File: src/rtl/mpd_seq_pkg.sv
// Shared encodings and default constants for the MPD fabric configuration sequencer.
package mpd_seq_pkg;

    typedef enum logic [1:0] {
        ST_IDLE    = 2'd0,
        ST_QUAL    = 2'd1,
        ST_RELEASE = 2'd2,
        ST_DONE    = 2'd3
    } seq_state_e;

    localparam logic [47:0] MPD_MAGIC_DEFAULT    = 48'hFEEDBADCA77E;
    localparam logic [43:0] MPD_PAD_MASK_DEFAULT = 44'h01FFFFFFF80;

endpackage

File: src/rtl/mpd_pulse_stretch.sv
// Two-flop synchroniser followed by a reloadable down-counter that stretches
// short activity pulses into a visible LED level.
module mpd_pulse_stretch #(
    parameter int STRETCH_BITS = 16
) (
    input  logic CLK,
    input  logic resetn,
    input  logic in,
    output logic out
);

    logic [1:0]              sync_q;
    logic [STRETCH_BITS-1:0] cnt_q;

    always_ff @(posedge CLK or negedge resetn) begin
        if (!resetn) begin
            sync_q <= '0;
            cnt_q  <= '0;
        end else begin
            sync_q <= {sync_q[0], in};
            if (sync_q[1]) begin
                cnt_q <= '1;
            end else if (cnt_q != '0) begin
                cnt_q <= cnt_q - 1'b1;
            end
        end
    end

    assign out = (cnt_q != '0);

endmodule

File: src/rtl/mpd_fabric_sequencer.sv
// Qualifies the fabric done signature, releases pads to the fabric in staged
// groups and revokes them on reconfiguration. Optional MPD_SEQ_WATCHDOG_EN adds a fabric liveness watchdog.
module mpd_fabric_sequencer
    import mpd_seq_pkg::*;
#(
    parameter int                  NPADS        = 44,
    parameter logic [NPADS-1:0]    PAD_MASK     = MPD_PAD_MASK_DEFAULT,
    parameter int                  MAGIC_W      = 48,
    parameter logic [MAGIC_W-1:0]  MAGIC        = MPD_MAGIC_DEFAULT,
    parameter int                  QUAL_CYCLES  = 8,
    parameter int                  GROUP        = 4,
    parameter int                  STEP_CYCLES  = 16,
    parameter int                  HB_BITS      = 24,
    parameter int                  STRETCH_BITS = 16,
    parameter int                  WDT_BITS     = 20
) (
    input  logic               CLK,
    input  logic               resetn,
    input  logic [MAGIC_W-1:0] magic_word,
    input  logic               done_override,
    input  logic               cfg_active,
    input  logic               cfg_rx,
    input  logic               fab_alive,
    output logic [NPADS-1:0]   pad_release,
    output logic               fabric_done,
    output logic               heart_led,
    output logic               rx_led,
    output logic [1:0]         seq_state
);

    localparam int CUR_W  = $clog2(NPADS + GROUP) + 1;
    localparam int QCNT_W = $clog2(QUAL_CYCLES + 1) + 1;
    localparam int STEP_W = $clog2(STEP_CYCLES) + 1;

    localparam logic [CUR_W-1:0]  CUR_GROUP = CUR_W'(GROUP);
    localparam logic [CUR_W-1:0]  CUR_NPADS = CUR_W'(NPADS);
    localparam logic [QCNT_W-1:0] QUAL_LAST = QCNT_W'(QUAL_CYCLES - 1);
    localparam logic [STEP_W-1:0] STEP_LAST = STEP_W'(STEP_CYCLES - 1);

    seq_state_e         state_q, state_d;
    logic               match_q;
    logic [QCNT_W-1:0]  qual_cnt_q, qual_cnt_d;
    logic [CUR_W-1:0]   cursor_q, cursor_d;
    logic [STEP_W-1:0]  step_cnt_q, step_cnt_d;
    logic [NPADS-1:0]   pad_release_q, pad_release_d;
    logic               fabric_done_q, fabric_done_d;
    logic [HB_BITS-1:0] hb_q;
    logic               wdt_expired;

    // Eligible pads below the cursor; cursor values past NPADS simply select all pads.
    function automatic logic [NPADS-1:0] release_mask(input logic [CUR_W-1:0] cur);
        logic [NPADS-1:0] m;
        for (int i = 0; i < NPADS; i++) begin
            m[i] = PAD_MASK[i] && (CUR_W'(i) < cur);
        end
        return m;
    endfunction

    always_ff @(posedge CLK or negedge resetn) begin
        if (!resetn) begin
            state_q       <= ST_IDLE;
            match_q       <= 1'b0;
            qual_cnt_q    <= '0;
            cursor_q      <= '0;
            step_cnt_q    <= '0;
            pad_release_q <= '0;
            fabric_done_q <= 1'b0;
            hb_q          <= '0;
        end else begin
            state_q       <= state_d;
            match_q       <= (magic_word == MAGIC);
            qual_cnt_q    <= qual_cnt_d;
            cursor_q      <= cursor_d;
            step_cnt_q    <= step_cnt_d;
            pad_release_q <= pad_release_d;
            fabric_done_q <= fabric_done_d;
            hb_q          <= hb_q + 1'b1;
        end
    end

`ifdef MPD_SEQ_WATCHDOG_EN
    logic [2:0]          alive_q;
    logic [WDT_BITS-1:0] wdt_q;

    always_ff @(posedge CLK or negedge resetn) begin
        if (!resetn) begin
            alive_q <= '0;
            wdt_q   <= '0;
        end else begin
            alive_q <= {alive_q[1:0], fab_alive};
            if ((state_q != ST_DONE) || (alive_q[2] ^ alive_q[1])) begin
                wdt_q <= '0;
            end else if (wdt_q != '1) begin
                wdt_q <= wdt_q + 1'b1;
            end
        end
    end

    assign wdt_expired = (wdt_q == '1);
`else
    localparam int unused_wdt_bits = WDT_BITS;
    logic unused_fab_alive;
    assign unused_fab_alive = fab_alive;
    assign wdt_expired      = 1'b0;
`endif

    // Priority: override, then revocation, then forward progress.
    always_comb begin
        state_d       = state_q;
        qual_cnt_d    = qual_cnt_q;
        cursor_d      = cursor_q;
        step_cnt_d    = step_cnt_q;
        pad_release_d = pad_release_q;
        fabric_done_d = fabric_done_q;
        if (done_override) begin
            state_d       = ST_DONE;
            pad_release_d = PAD_MASK;
            fabric_done_d = 1'b1;
        end else begin
            unique case (state_q)
                ST_IDLE: begin
                    if (match_q) begin
                        state_d    = ST_QUAL;
                        qual_cnt_d = QCNT_W'(1);
                    end
                end
                ST_QUAL: begin
                    if (!match_q) begin
                        state_d    = ST_IDLE;
                        qual_cnt_d = '0;
                    end else if (qual_cnt_q >= QUAL_LAST) begin
                        state_d       = ST_RELEASE;
                        qual_cnt_d    = '0;
                        cursor_d      = CUR_GROUP;
                        step_cnt_d    = '0;
                        pad_release_d = release_mask(CUR_GROUP);
                    end else begin
                        qual_cnt_d = qual_cnt_q + 1'b1;
                    end
                end
                ST_RELEASE: begin
                    if (!match_q) begin
                        state_d       = ST_IDLE;
                        cursor_d      = '0;
                        step_cnt_d    = '0;
                        pad_release_d = '0;
                    end else if (step_cnt_q == STEP_LAST) begin
                        step_cnt_d = '0;
                        cursor_d   = cursor_q + CUR_GROUP;
                        if (cursor_d >= CUR_NPADS) begin
                            state_d       = ST_DONE;
                            fabric_done_d = 1'b1;
                            pad_release_d = PAD_MASK;
                        end else begin
                            pad_release_d = release_mask(cursor_d);
                        end
                    end else begin
                        step_cnt_d = step_cnt_q + 1'b1;
                    end
                end
                ST_DONE: begin
                    if ((cfg_active && !match_q) || wdt_expired) begin
                        state_d       = ST_IDLE;
                        cursor_d      = '0;
                        step_cnt_d    = '0;
                        pad_release_d = '0;
                        fabric_done_d = 1'b0;
                    end
                end
            endcase
        end
    end

    mpd_pulse_stretch #(
        .STRETCH_BITS(STRETCH_BITS)
    ) u_rx_stretch (
        .CLK   (CLK),
        .resetn(resetn),
        .in    (cfg_rx),
        .out   (rx_led)
    );

    assign pad_release = pad_release_q;
    assign fabric_done = fabric_done_q;
    assign heart_led   = hb_q[HB_BITS-1];
    assign seq_state   = state_q;

endmodule

File: config.mk
export PLATFORM = asap7
export DESIGN_NAME = mpd_fabric_sequencer
export DESIGN_NICKNAME = d
export VERILOG_FILES = /design/src/rtl/mpd_seq_pkg.sv /design/src/rtl/mpd_pulse_stretch.sv /design/src/rtl/mpd_fabric_sequencer.sv
export SDC_FILE = /design/constraint.sdc
export NUM_CORES = 1
export LEC_CHECK = 0
export ABC_AREA = 1
export BUFFER_PORTS_ARGS = -buffer_cell BUFx2_ASAP7_75t_R
export CAP_MARGIN = 15
export CORE_ASPECT_RATIO = 1.25
export CORE_MARGIN = 0.5
export CORE_UTILIZATION = 51
export CORNER = BC
export CTS_CLUSTER_SIZE = 12
export DETAILED_ROUTE_END_ITERATION = 6
export PLACE_DENSITY = 0.87
export RECOVER_POWER = 25
export SKIP_LAST_GASP = 1
export SLEW_MARGIN = 10
export SYNTH_ARGS = -nofsm -noshare
export SYNTH_HDL_FRONTEND = slang
export SYNTH_HIERARCHICAL = 1
export SYNTH_MINIMUM_KEEP_SIZE = 0
export SYNTH_SLANG_ARGS = --single-unit
File: constraint.sdc
# times in ps, capacitances in fF
create_clock -name CLK -period 410 [get_ports CLK]
set_input_delay 82 -clock CLK [delete_from_list [all_inputs] [get_ports CLK]]
set_output_delay 82 -clock CLK [all_outputs]
set_load 3 [all_outputs]
; Yosys cells after proc, flatten, opt, wreduce, memory -nomap -nowiden
; Cells that the tools add are included.
[word_totals]
reg_bits = 107
latchBits = 0
ramBits = 0
mem_bits_ro = 0
inputBits = 54
output_inout_bits = 49
wordCells = 124
mem_count = 0
[classes]
n_addsub = 5
multipliers = 0
div = 0
magnitude_cmp = 32
eq_ne = 20
shifts = 0
muxes = 41
bitwise = 1
reduce_logical = 15
[op_table]
columns = operator, n
row1 = two-way mux 44 bit, 6
row2 = one-hot mux 44 bit (3 select lines), 1
row3 = < comparator 5 x 7 -> 1 bit (first input constant), 16
row4 = < comparator 4 x 7 -> 1 bit (first input constant), 8
row5 = == test 48 bit (second input constant), 1
row6 = two-way mux 5 bit, 8
row7 = two-way mux 37 bit, 1
row8 = < comparator 6 x 7 -> 1 bit (first input constant), 5
row9 = two-way mux 7 bit, 5
row10 = two-way mux 16 bit, 2
row11 = adder 24 x 1 -> 24 bit (second input constant), 1
row12 = inequality test 3 bit (second input constant), 8
row13 = one-hot mux 7 bit (3 select lines), 1
row14 = AND reduction 5 bit, 4
row15 = two-way mux 2 bit, 8
row16 = nonzero test 16 bit, 1
row17 = subtractor 16 x 1 -> 16 bit (second input constant), 1
row18 = one-hot mux 5 bit (3 select lines), 1
row19 = inequality test 4 bit (second input constant), 3
row20 = adder 5 x 1 -> 5 bit (second input constant), 2
row21 = one-hot mux 5 bit (2 select lines), 1
row22 = inequality test 2 bit (second input constant), 4
row23 = one-hot mux 2 bit (4 select lines), 1
row24 = adder 7 x 3 -> 7 bit (second input constant), 1
row25 = other kinds (17), 24

; Depth between registers and ports, before layout
; Gate-level depths: netlist (run 1).
[logic_depth]
ltp_word = 7
depth_mapped = 10
ltp_nobuf = 9

; By module
; The synthesis (run 1) kept the hierarchy.
[modules_own_cells]
columns = mod, instances, cells_each, area_each_um2, seq_area_each_um2
row1 = mpd_fabric_sequencer, 1, 375, 51.030, 21.608
row2 = mpd_pulse_stretch, 1, 116, 16.650, 6.823

; Worst setup path after synthesis (run 1)
; OpenSTA, ideal clock, no wires.
[synth_path]
path_kind = reg2out
start = reg u_rx_stretch.cnt_q[4]
end = out rx_led
arrival_time_ps = 166.1
required_ps = 328.0
path_slack_ps = 161.9
path_stages_with_launch = 9
path_buffers = 1
path_cell_list = DFFASRHQNx1 NAND2x2 INVx2 NAND2x1 NOR2x2 NAND2x2 NOR2x2 BUFx12f INVx2
[synth_between]
elab_chain_len = 1
[synth_rtl]
columns = item, line
row1 = from (decl), mpd_pulse_stretch.sv:13  ; logic [STRETCH_BITS-1:0] cnt_q;
row2 = from (signal assigned), mpd_pulse_stretch.sv:24  ; cnt_q <= cnt_q - 1'b1;
row3 = nonzero test 16 bit, mpd_pulse_stretch.sv:29  ; assign out = (cnt_q != '0);
row4 = to (decl), mpd_fabric_sequencer.sv:27  ; output logic rx_led,
; Every way passes these cells.

; Final worst setup path (run 1)
; Same ends and word-level chain as after synthesis.

==> results of run 1 <==
where the power goes:
group,internal [mW],switching (mW),total (mW)
registers,0.249,0.0284,0.278
logic,0.0915,0.147,0.238
clock network,0.116,0.0923,0.208
total,0.457,0.267,0.724
area by class of cell:
type,count,area (sq um)
Timing Repair Buffer,90,6.82
Sequential cell,75,28.4
Tie cell,89,3.89
Multi-Input combinational cell,301,32.6
Fill cell,658,50.4
Clock buffer,16,1.95
Tap cell,94,2.74
Inverter,74,3.40
kinds of logic (layout without fill, tap and decap cells):
| family | Yosys count | count (layout) |
|---|---|---|
| xor gates and xnor gates | 24 | 24 |
| DFF | 75 | 75 |
| AOI/OAI and AO/OA | 101 | 101 |
| other | 3 | 89 |
| and+or+nand+nor | 176 | 176 |
| buffers and inverters | 112 | 180 |
registers in the layout, indices dropped and copies added (netlist names):
signal               cells
u_rx_stretch/sync_q      2
step_cnt_q               5
cursor_q                 5
fabric_done              1
hb_q                    24
u_rx_stretch/cnt_q      16
match_q                  1
seq_state                2
pad_release             16
qual_cnt_q               3
per-layer routing:
layer	up-vias	global-route usage [%]	part of all wire, %
M7	-	0	0
M6	0	0	0
M5	0	2.64	3.1
M4	55	2.88	7.5
M3	246	21.4	56
M2	2463	18.5	33
M1	1744	-	-
worst paths after layout:
path                                   startpoint  slack [ps]                     end  cells after the start
hold reg to reg            u_rx_stretch/sync_q[0]          31  u_rx_stretch/sync_q[1]                      1
setup reg to reg                     seq_state[1]         119         pad_release[22]                      7
max in group asynchronous                  resetn         257   u_rx_stretch/cnt_q[4]                      3
hold / removal             u_rx_stretch/sync_q[0]          31  u_rx_stretch/sync_q[1]                      1
min in group asynchronous                  resetn          35                hb_q[13]                      1
setup / recovery            u_rx_stretch/cnt_q[4]          87                  rx_led                      8
through the flow:
stage / cell area [sq um] / util, % / hold WS (ps) / cells / power (mW)
6_report: 79.8 / 61.3 / 31.3 / 739 / 0.724
5_1_grt: 79.8 / 61.3 / 29.7 / 739 / 0.748
4_1_cts: 79.4 / 61.0 / 31.5 / 737 / 0.726
3_5_place_dp: 77.5 / 59.5 / 31.7 / 721 / 0.521
3_3_place_gp: 77.5 / 59.5 / 31.2 / 721 / 0.516
2_1_floorplan: 71.4 / - / 30.8 / 577 / 0.474
placed cells by master (no fill, tap or decap), drive strengths merged:
cell | synthesis | routed
OR4 | 9 | 9
NOR2 | 54 | 54
BUF | 38 | 106
INV | 74 | 74
OA21 | 15 | 15
AND4 | 13 | 13
OR3 | 1 | 1
DFFASRHQN | 75 | 75
TIELO | 1 | 14
AND3 | 11 | 11
AOI211 | 1 | 1
OA211 | 1 | 1
AOI21 | 16 | 16
OAI21 | 50 | 50
AO21 | 18 | 18
XNOR2 | 5 | 5
NAND2 | 49 | 49
NOR3 | 4 | 4
AND2 | 19 | 19
TIEHI | 2 | 75
OR2 | 4 | 4
NAND3 | 12 | 12
XOR2 | 19 | 19
==> impl_metrics.env, run 1 <==
export IMPL_drive_gt1_share_pct=29.0
export IMPL_wl_m4_um=84
export IMPL_vias=4508
export IMPL_fp_coreArea_sq_um=130
export IMPL_ctsLongestPathBuffers=2
export IMPL_start_kind="register"
export IMPL_wl_m2_um=369
export IMPL_path_buf_inv=3
export IMPL_hold_path_class="register to register"
export IMPL_yosys_area_share_simple_pct=26.1
export IMPL_grt_overflow=0
export IMPL_worst_pin_slew_ps=124
export IMPL_max_vdd_ir_drop_uv=2730
export IMPL_path_delay_family="simple AND/OR/NAND/NOR gates"
export IMPL_status="completed"
export IMPL_syn_to_final_growth_pct=18.0
export IMPL_ys_async_sr_fraction_pct=100
export IMPL_crit_chain="NAND2x2 -> INVx2 -> NAND2x1 -> NOR2x2 -> NAND2x2 -> NOR2x2 -> INVx2 -> BUFx2"
export IMPL_pre_cts_ws_ps=119
export IMPL_hold_viol_final=0
export IMPL_cts_hold_buf=0
export IMPL_synth_comb_area_leader="simple AND/OR/NAND/NOR gates"
export IMPL_antenna_cells=0
export IMPL_synthCells=491
export IMPL_synth_seq_cells=75
export IMPL_synth_commonest_cells="DFFASRHQNx1, INVx1, NOR2x1, OAI21x1, NAND2x1"
export IMPL_yosysWarnings=33
export IMPL_crit_type="register to primary output"
export IMPL_yosysSeqAreaShare_pct=42.0
export IMPL_grt_first_pass_wirelength_um=1930
export IMPL_end_kind="primary output"
export IMPL_fin_crit_ps=323
export IMPL_numPortBuffers=87
export IMPL_ys_flop_type="DFFASRHQNx1"
export IMPL_yosys_area_share_xor_xnor_pct=5.69
export IMPL_yosys_area_top_type="DFFASRHQNx1"
export IMPL_start_util_pct=52.0
export IMPL_avgRoutedWirePerCell_um=1.52
export IMPL_die_y_um=13.9
export IMPL_die_w_um=11.3
export IMPL_fin_tns_setup_ps=0
export IMPL_synth_adder_area_share_pct=0
export IMPL_htreeDepth=3
export IMPL_synth_most_common_cell="DFFASRHQNx1"
export IMPL_drt_total_wl_um=1130
export IMPL_track_usage_pct=9.40
export IMPL_die_area_sq_um=157
export IMPL_nets=694
export IMPL_ant_nets=0
export IMPL_postCtsSetupBuffers=0
export IMPL_rsz0062_at_grt="false"
export IMPL_first_pass_iters=2
export IMPL_first_iter_violations=71
export IMPL_slowest_stage="DFFASRHQNx1"
export IMPL_cap_violations=0
export IMPL_cts_clk_slew_worst_paths_ps=18
export IMPL_drv_slew=0
export IMPL_clock_sinks=75
export IMPL_grt_max_degree=76
export IMPL_synthTopCellsByArea="DFFASRHQNx1, OAI21x1, NOR2x1"
export IMPL_synth_compound_area_share_pct=16.4
export IMPL_std_cell_rows=47
export IMPL_synth_top_area_share_pct=42.0
export IMPL_cp_arrival_ps=241
export IMPL_synth_cell_type_count=32
export IMPL_cts_tree="done"
export IMPL_crit_required_ps=328
export IMPL_pin_count=103
export IMPL_gp_congestion=0.578
export IMPL_clk_latency_ps=47
export IMPL_vias_per_cell=6.10
export IMPL_drc=0
export IMPL_fmax_ghz=3.10
export IMPL_grt_pass1_vias=4479
export IMPL_cts_root_buf="BUFx4"
export IMPL_syn_area_per_cell_sq_um=0.138
export IMPL_finalSetupViolations=0
export IMPL_dp_hpwl_um=905
export IMPL_synth_area_sq_um=67.7
export IMPL_setup_slack_ps=87.1
export IMPL_wl_m3_um=635
export IMPL_cts_resized_gates=0
export IMPL_crit_path_max_incr_delay_ps=58
export IMPL_skew_ps=3.21
export IMPL_cts_buffers=9
export IMPL_power_leakage_nw=38.9
export IMPL_slew_headroom_pct=61.3
export IMPL_fin_crit_sh_pct=78.8
export IMPL_crit_fanout=14
export IMPL_power_density_nw_per_um2=9070
No activity file was read; power rests on OpenSTA's default activity.
==> run 2, diff against run 1 <==
--- a/config.mk
+++ b/config.mk
@@ -14,7 +14,7 @@
 export CORNER = BC
 export CTS_CLUSTER_SIZE = 12
 export DETAILED_ROUTE_END_ITERATION = 6
-export PLACE_DENSITY = 0.87
+export PLACE_DENSITY = 0.9
 export RECOVER_POWER = 25
 export SKIP_LAST_GASP = 1
 export SLEW_MARGIN = 10
==> constraint.sdc (replaced) <==
# times in ps, capacitances in fF
create_clock -name CLK -period 280 [get_ports CLK]
set_input_delay 56 -clock CLK [delete_from_list [all_inputs] [get_ports CLK]]
set_output_delay 56 -clock CLK [all_outputs]
set_load 3 [all_outputs]
==> run 2 against run 1 <==
  * Cell count up 0.27%
  * Largest cell class unchanged
  * First-iteration DRC count down 9.9%
  * Register-to-register slack worse by 97 ps
  * Sequential power up 46%
  * Clock power up 71%
  * Combinational power up 47%
  * Highest routed layer unchanged
  * Sequential cell count unchanged
  * Critical path depth unchanged
  * Count of clock-buffer cells in the layout down 1
==> impl_metrics.env, run 2 (same netlist as run 1, synthesis figures left out) <==
export IMPL_avgRoutedWirePerCell_um=1.58
export IMPL_syn_to_final_growth_pct=18.4
export IMPL_dpl_instance_area_sq_um=77.9
export IMPL_clock_sinks=75
export IMPL_largest_register_ffs=24
export IMPL_fin_crit_ps=267
export IMPL_grt_max_degree=54
export IMPL_antenna_cells=0
export IMPL_grt_first_pass_wirelength_um=2000
export IMPL_cts_buffers=9
export IMPL_fin_area_sq_um=80.2
export IMPL_vias_per_cell=6.04
export IMPL_track_usage_pct=9.76
export IMPL_cap_violations=0
export IMPL_crit_chain="NAND2x2 -> INVx2 -> NAND2x1 -> NOR2x2 -> NAND2x2 -> NOR2x2 -> INVx2 -> BUFx2"
export IMPL_power_density_nw_per_um2=13900
export IMPL_first_pass_iters=4
export IMPL_crit_type="register to primary output"
export IMPL_grt_pass1_vias=4537
export IMPL_drv_slew=0
export IMPL_hold_viol_final=0
export IMPL_fp_coreArea_sq_um=130
export IMPL_ant_nets=0
export IMPL_nets=696
export IMPL_p_sw_mw=0.400
export IMPL_power_frac_seq_pct=36.5
export IMPL_combPwrFrac_pct=31.5
export IMPL_start_util_pct=52.0
export IMPL_die_w_um=11.3
export IMPL_rsz0062_at_grt="false"
export IMPL_most_common_layout_cells="BUFx2, DFFASRHQNx1, TIEHIx1"
export IMPL_first_iter_violations=64
export IMPL_worst_pin_slew_ps=173
export IMPL_cts_clk_slew_worst_paths_ps=17
export IMPL_cp_arrival_ps=211
export IMPL_clk_latency_ps=47
export IMPL_numPlacedInstances=725
export IMPL_max_vdd_ir_drop_uv=4040
export IMPL_pin_count=103
export IMPL_status="completed"
export IMPL_grt_overflow=0
export IMPL_start_kind="register"
export IMPL_ctsLongestPathBuffers=2
export IMPL_p_total_mw=1.11
export IMPL_switching_share_pct=36.0
export IMPL_die_y_um=13.9
export IMPL_slew_headroom_pct=46.1
export IMPL_finalSetupViolations=0
export IMPL_die_area_sq_um=157
export IMPL_drive_gt1_share_pct=29.2
export IMPL_fin_crit_sh_pct=95.2
export IMPL_gp_congestion=0.599
export IMPL_crit_path_max_incr_delay_ps=58
export IMPL_hold_path_class="input pin to register"
export IMPL_power_leakage_nw=39.3
export IMPL_crit_fanout=4
export IMPL_numPortBuffers=87
export IMPL_postCtsSetupBuffers=0
export IMPL_cts_tree="done"
export IMPL_std_cell_rows=47
export IMPL_drt_total_wl_um=1170
export IMPL_end_kind="primary output"
export IMPL_crit_required_ps=224
export IMPL_fin_tns_setup_ps=0
export IMPL_fmax_ghz=3.75
export IMPL_skew_ps=2.71
export IMPL_htreeDepth=3
export IMPL_dp_hpwl_um=929
export IMPL_top_register="hb_q"
export IMPL_cts_resized_gates=0
export IMPL_final_common_cell="BUFx2"
export IMPL_vias=4474
export IMPL_pwr_share_clk_pct=32.0
export IMPL_slowest_stage="DFFASRHQNx1"
export IMPL_drc=0
export IMPL_cts_root_buf="BUFx4"
export IMPL_p_int_mw=0.712
export IMPL_holdWs_ps=6.10
export IMPL_cts_hold_buf=0
export IMPL_fin_cells=741
==> run 2: cell types whose count changed in the layout (fill, tap and decap cells not counted) <==
cell     previous run  this run
BUFx12              2         5
BUFx16f             1         0
BUFx2              91        88
BUFx3               1         4
BUFx8               2         1
INVx3               0         1
==> run 2: path summary, 6_finish.rpt <==
| check | slack (ps) | endpoint | depth (start not counted) | from |
|---|---|---|---|---|
| min in group asynchronous | 17 | hb_q[14] | 1 | resetn |
| worst min register to register | 30 | u_rx_stretch/sync_q[1] | 1 | u_rx_stretch/sync_q[0] |
| max in group asynchronous | 152 | pad_release[30] | 2 | resetn |
| worst max-delay path | 13 | rx_led | 8 | u_rx_stretch/cnt_q[4] |
| worst max register to register | 22 | pad_release[11] | 7 | seq_state[1] |
| worst min-delay path | 6 | u_rx_stretch/sync_q[0] | 1 | cfg_rx |
==> run 2: power by group through the flow <==
stage / logic [mW] / clock network (mW) / registers (mW)
floorplan: 0.296 / 0 / 0.398
global placement: 0.345 / 0 / 0.412
detailed placement: 0.351 / 0 / 0.414
CTS: 0.352 / 0.357 / 0.405
global route: 0.367 / 0.370 / 0.408
finish: 0.351 / 0.356 / 0.406
==> run 2: layer usage <==
metal	GRT usage (%)	share of wire (%)	routed length [um]
M7	0	0	0
M6	0	0	0
M5	2.59	3.2	37
M4	3.51	9.1	106
M3	21.8	56	659
M2	19.3	31	366
==> run 2: critical path: cells and delay by family, from the launching register on <==
kind | cells | cell delay [ps]
AND/OR/NAND/NOR | 5 | 72
flip-flops | 1 | 58
buffers and inverters | 3 | 32
==> run 2: through the flow <==
stage               setup WS (ps)  utilization (%)
floorplan                    57.9                -
finish                       13.4             61.6
global placement             30.7             59.8
global route                 1.21             61.6
detailed placement           25.8             59.8
CTS                          12.3             61.6
==> run 2: final cells by class <==
cell class,instances,area [sq um]
fill,633,50.0
multi-input combinational,301,32.6
clock inverter,1,0.0729
clock buffer,15,2.26
tie,89,3.89
tap,94,2.74
inverter,74,3.40
timing repair buffer,92,6.77
sequential,75,28.4
==> run 3, diff against run 2 <==
--- a/config.mk
+++ b/config.mk
@@ -14,6 +14,7 @@
 export CORNER = BC
 export CTS_CLUSTER_SIZE = 12
 export DETAILED_ROUTE_END_ITERATION = 6
+export GPL_ROUTABILITY_DRIVEN = 0
 export PLACE_DENSITY = 0.9
 export RECOVER_POWER = 25
 export SKIP_LAST_GASP = 1
==> constraint.sdc (replaced) <==
# times in ps, capacitances in fF
create_clock -name CLK -period 280 [get_ports CLK]
set_input_delay 0 -clock CLK [delete_from_list [all_inputs] [get_ports CLK]]
set_output_delay 0 -clock CLK [all_outputs]
set_load 3 [all_outputs]
==> run 3 against run 2 <==
  * Power shrank 2.8%
  * Non-clock buffer count grew 19
  * Worst setup slack gained 24 ps
  * Cell count grew 2.6%
  * Fmax grew 9.9%
  * Hold slack lost 1.9 ps
  * Critical path type unchanged
==> impl_metrics.env, run 3 (same netlist as run 1, synthesis figures left out) <==
export IMPL_status="completed"
export IMPL_fin_util_pct=62.4
export IMPL_crit_required_ps=280
export IMPL_rsz0062_at_grt="false"
export IMPL_final_common_cell="BUFx2"
export IMPL_vias_per_cell=6.09
export IMPL_grt_first_pass_wirelength_um=2020
export IMPL_antenna_cells=0
export IMPL_ctsLongestPathBuffers=2
export IMPL_avgRoutedWirePerCell_um=1.55
export IMPL_switching_share_pct=37.3
export IMPL_grt_max_degree=76
export IMPL_nets=715
export IMPL_top_register="hb_q"
export IMPL_ant_nets=0
export IMPL_skew_ps=3.07
export IMPL_pwr_share_clk_pct=29.5
export IMPL_std_cell_rows=47
export IMPL_syn_to_final_growth_pct=20.1
export IMPL_pre_cts_ws_ps=47.4
export IMPL_clk_latency_ps=48
export IMPL_start_util_pct=52.0
export IMPL_vias=4629
export IMPL_first_pass_iters=3
export IMPL_power_leakage_nw=40.1
export IMPL_cts_root_buf="BUFx4"
export IMPL_fin_tns_setup_ps=0
export IMPL_cp_arrival_ps=242
export IMPL_cts_tree="done"
export IMPL_drv_slew=0
export IMPL_drc=0
export IMPL_most_common_layout_cells="BUFx2, DFFASRHQNx1, TIEHIx1"
export IMPL_slew_headroom_pct=15.5
export IMPL_pin_count=103
export IMPL_die_area_sq_um=157
export IMPL_dp_hpwl_um=922
export IMPL_cap_violations=0
export IMPL_start_kind="register"
export IMPL_finalSetupViolations=0
export IMPL_power_density_nw_per_um2=13300
export IMPL_fmax_ghz=4.12
export IMPL_numPortBuffers=87
export IMPL_die_y_um=13.9
export IMPL_dpl_instance_area_sq_um=77.8
export IMPL_p_total_mw=1.08
export IMPL_largest_register_ffs=24
export IMPL_fin_cells=760
export IMPL_fp_coreArea_sq_um=130
export IMPL_fin_area_sq_um=81.3
export IMPL_p_sw_mw=0.404
export IMPL_drive_gt1_share_pct=31.2
export IMPL_numPlacedInstances=725
export IMPL_cts_buffers=9
export IMPL_hold_viol_final=0
export IMPL_track_usage_pct=9.88
export IMPL_worst_pin_slew_ps=270
export IMPL_clock_sinks=75
export IMPL_crit_type="register to primary output"
export IMPL_die_w_um=11.3
export IMPL_fin_crit_sh_pct=86.6
export IMPL_p_int_mw=0.677
export IMPL_max_vdd_ir_drop_uv=4450
export IMPL_crit_fanout=14
export IMPL_holdWs_ps=4.17
export IMPL_grt_pass1_vias=4612
export IMPL_hold_path_class="input pin to register"
export IMPL_htreeDepth=3
export IMPL_power_frac_seq_pct=37.7
export IMPL_grt_overflow=0
export IMPL_end_kind="primary output"
export IMPL_first_iter_violations=66
export IMPL_combPwrFrac_pct=32.8
export IMPL_drt_total_wl_um=1180
export IMPL_cts_clk_slew_worst_paths_ps=18
export IMPL_fin_crit_ps=242
export IMPL_setup_slack_ps=37.5
[run 3: cell type report]
cell class | count | area [sq um]
Tie cell | 89 | 3.89
Tap cell | 94 | 2.74
Fill cell | 651 | 48.9
Clock buffer | 14 | 1.91
Inverter | 74 | 3.40
Multi-Input combinational cell | 301 | 32.6
Clock inverter | 2 | 0.160
Timing Repair Buffer | 111 | 8.15
Sequential cell | 75 | 28.4
[run 3: critical path, stage by stage (launching register included)]
cell and delay (ps):
DFFASRHQNx1 58, NAND2x2 19, INVx2 10, NAND2x1 13, NOR2x2 14, NAND2x2 17
NOR2x2 28, INVx2 10, BUFx2 18
[run 3: power groups by stage]
stage / sequential, mW / clock, mW / combinational, mW
floorplan: 0.398 / 0 / 0.296
global placement: 0.414 / 0 / 0.343
detailed placement: 0.415 / 0 / 0.351
CTS: 0.407 / 0.323 / 0.355
global route: 0.410 / 0.335 / 0.371
finish: 0.407 / 0.319 / 0.355
[run 3: layer usage]
metal	global-route usage, %	vias up	wire (um)	part of all wire [%]
M7	0	-	0	0
M6	0	0	0	0
M5	2.72	0	38	3.2
M4	3.46	53	102	8.7
M3	22.1	269	653	56
M2	19.6	2521	380	32
M1	-	1786	-	-
[run 3: final timing paths]
path | start | to | slack (ps) | depth (start not counted)
max in group asynchronous | resetn | pad_release[30] | 201 | 3
worst min register to register | u_rx_stretch/sync_q[0] | u_rx_stretch/sync_q[1] | 30 | 1
worst max register to register | cursor_q[2] | pad_release[15] | 44 | 9
worst max-delay path | u_rx_stretch/cnt_q[4] | rx_led | 38 | 8
min in group asynchronous | resetn | hb_q[6] | 19 | 3
worst min-delay path | done_override | fabric_done | 4 | 5
[run 3: repair_timing]
item                                   4_1_cts  5_1_grt
setup buffers                                0        0
endpoints found under the hold margin       36        0
hold buffers                                19        0
resized for setup                            0        0
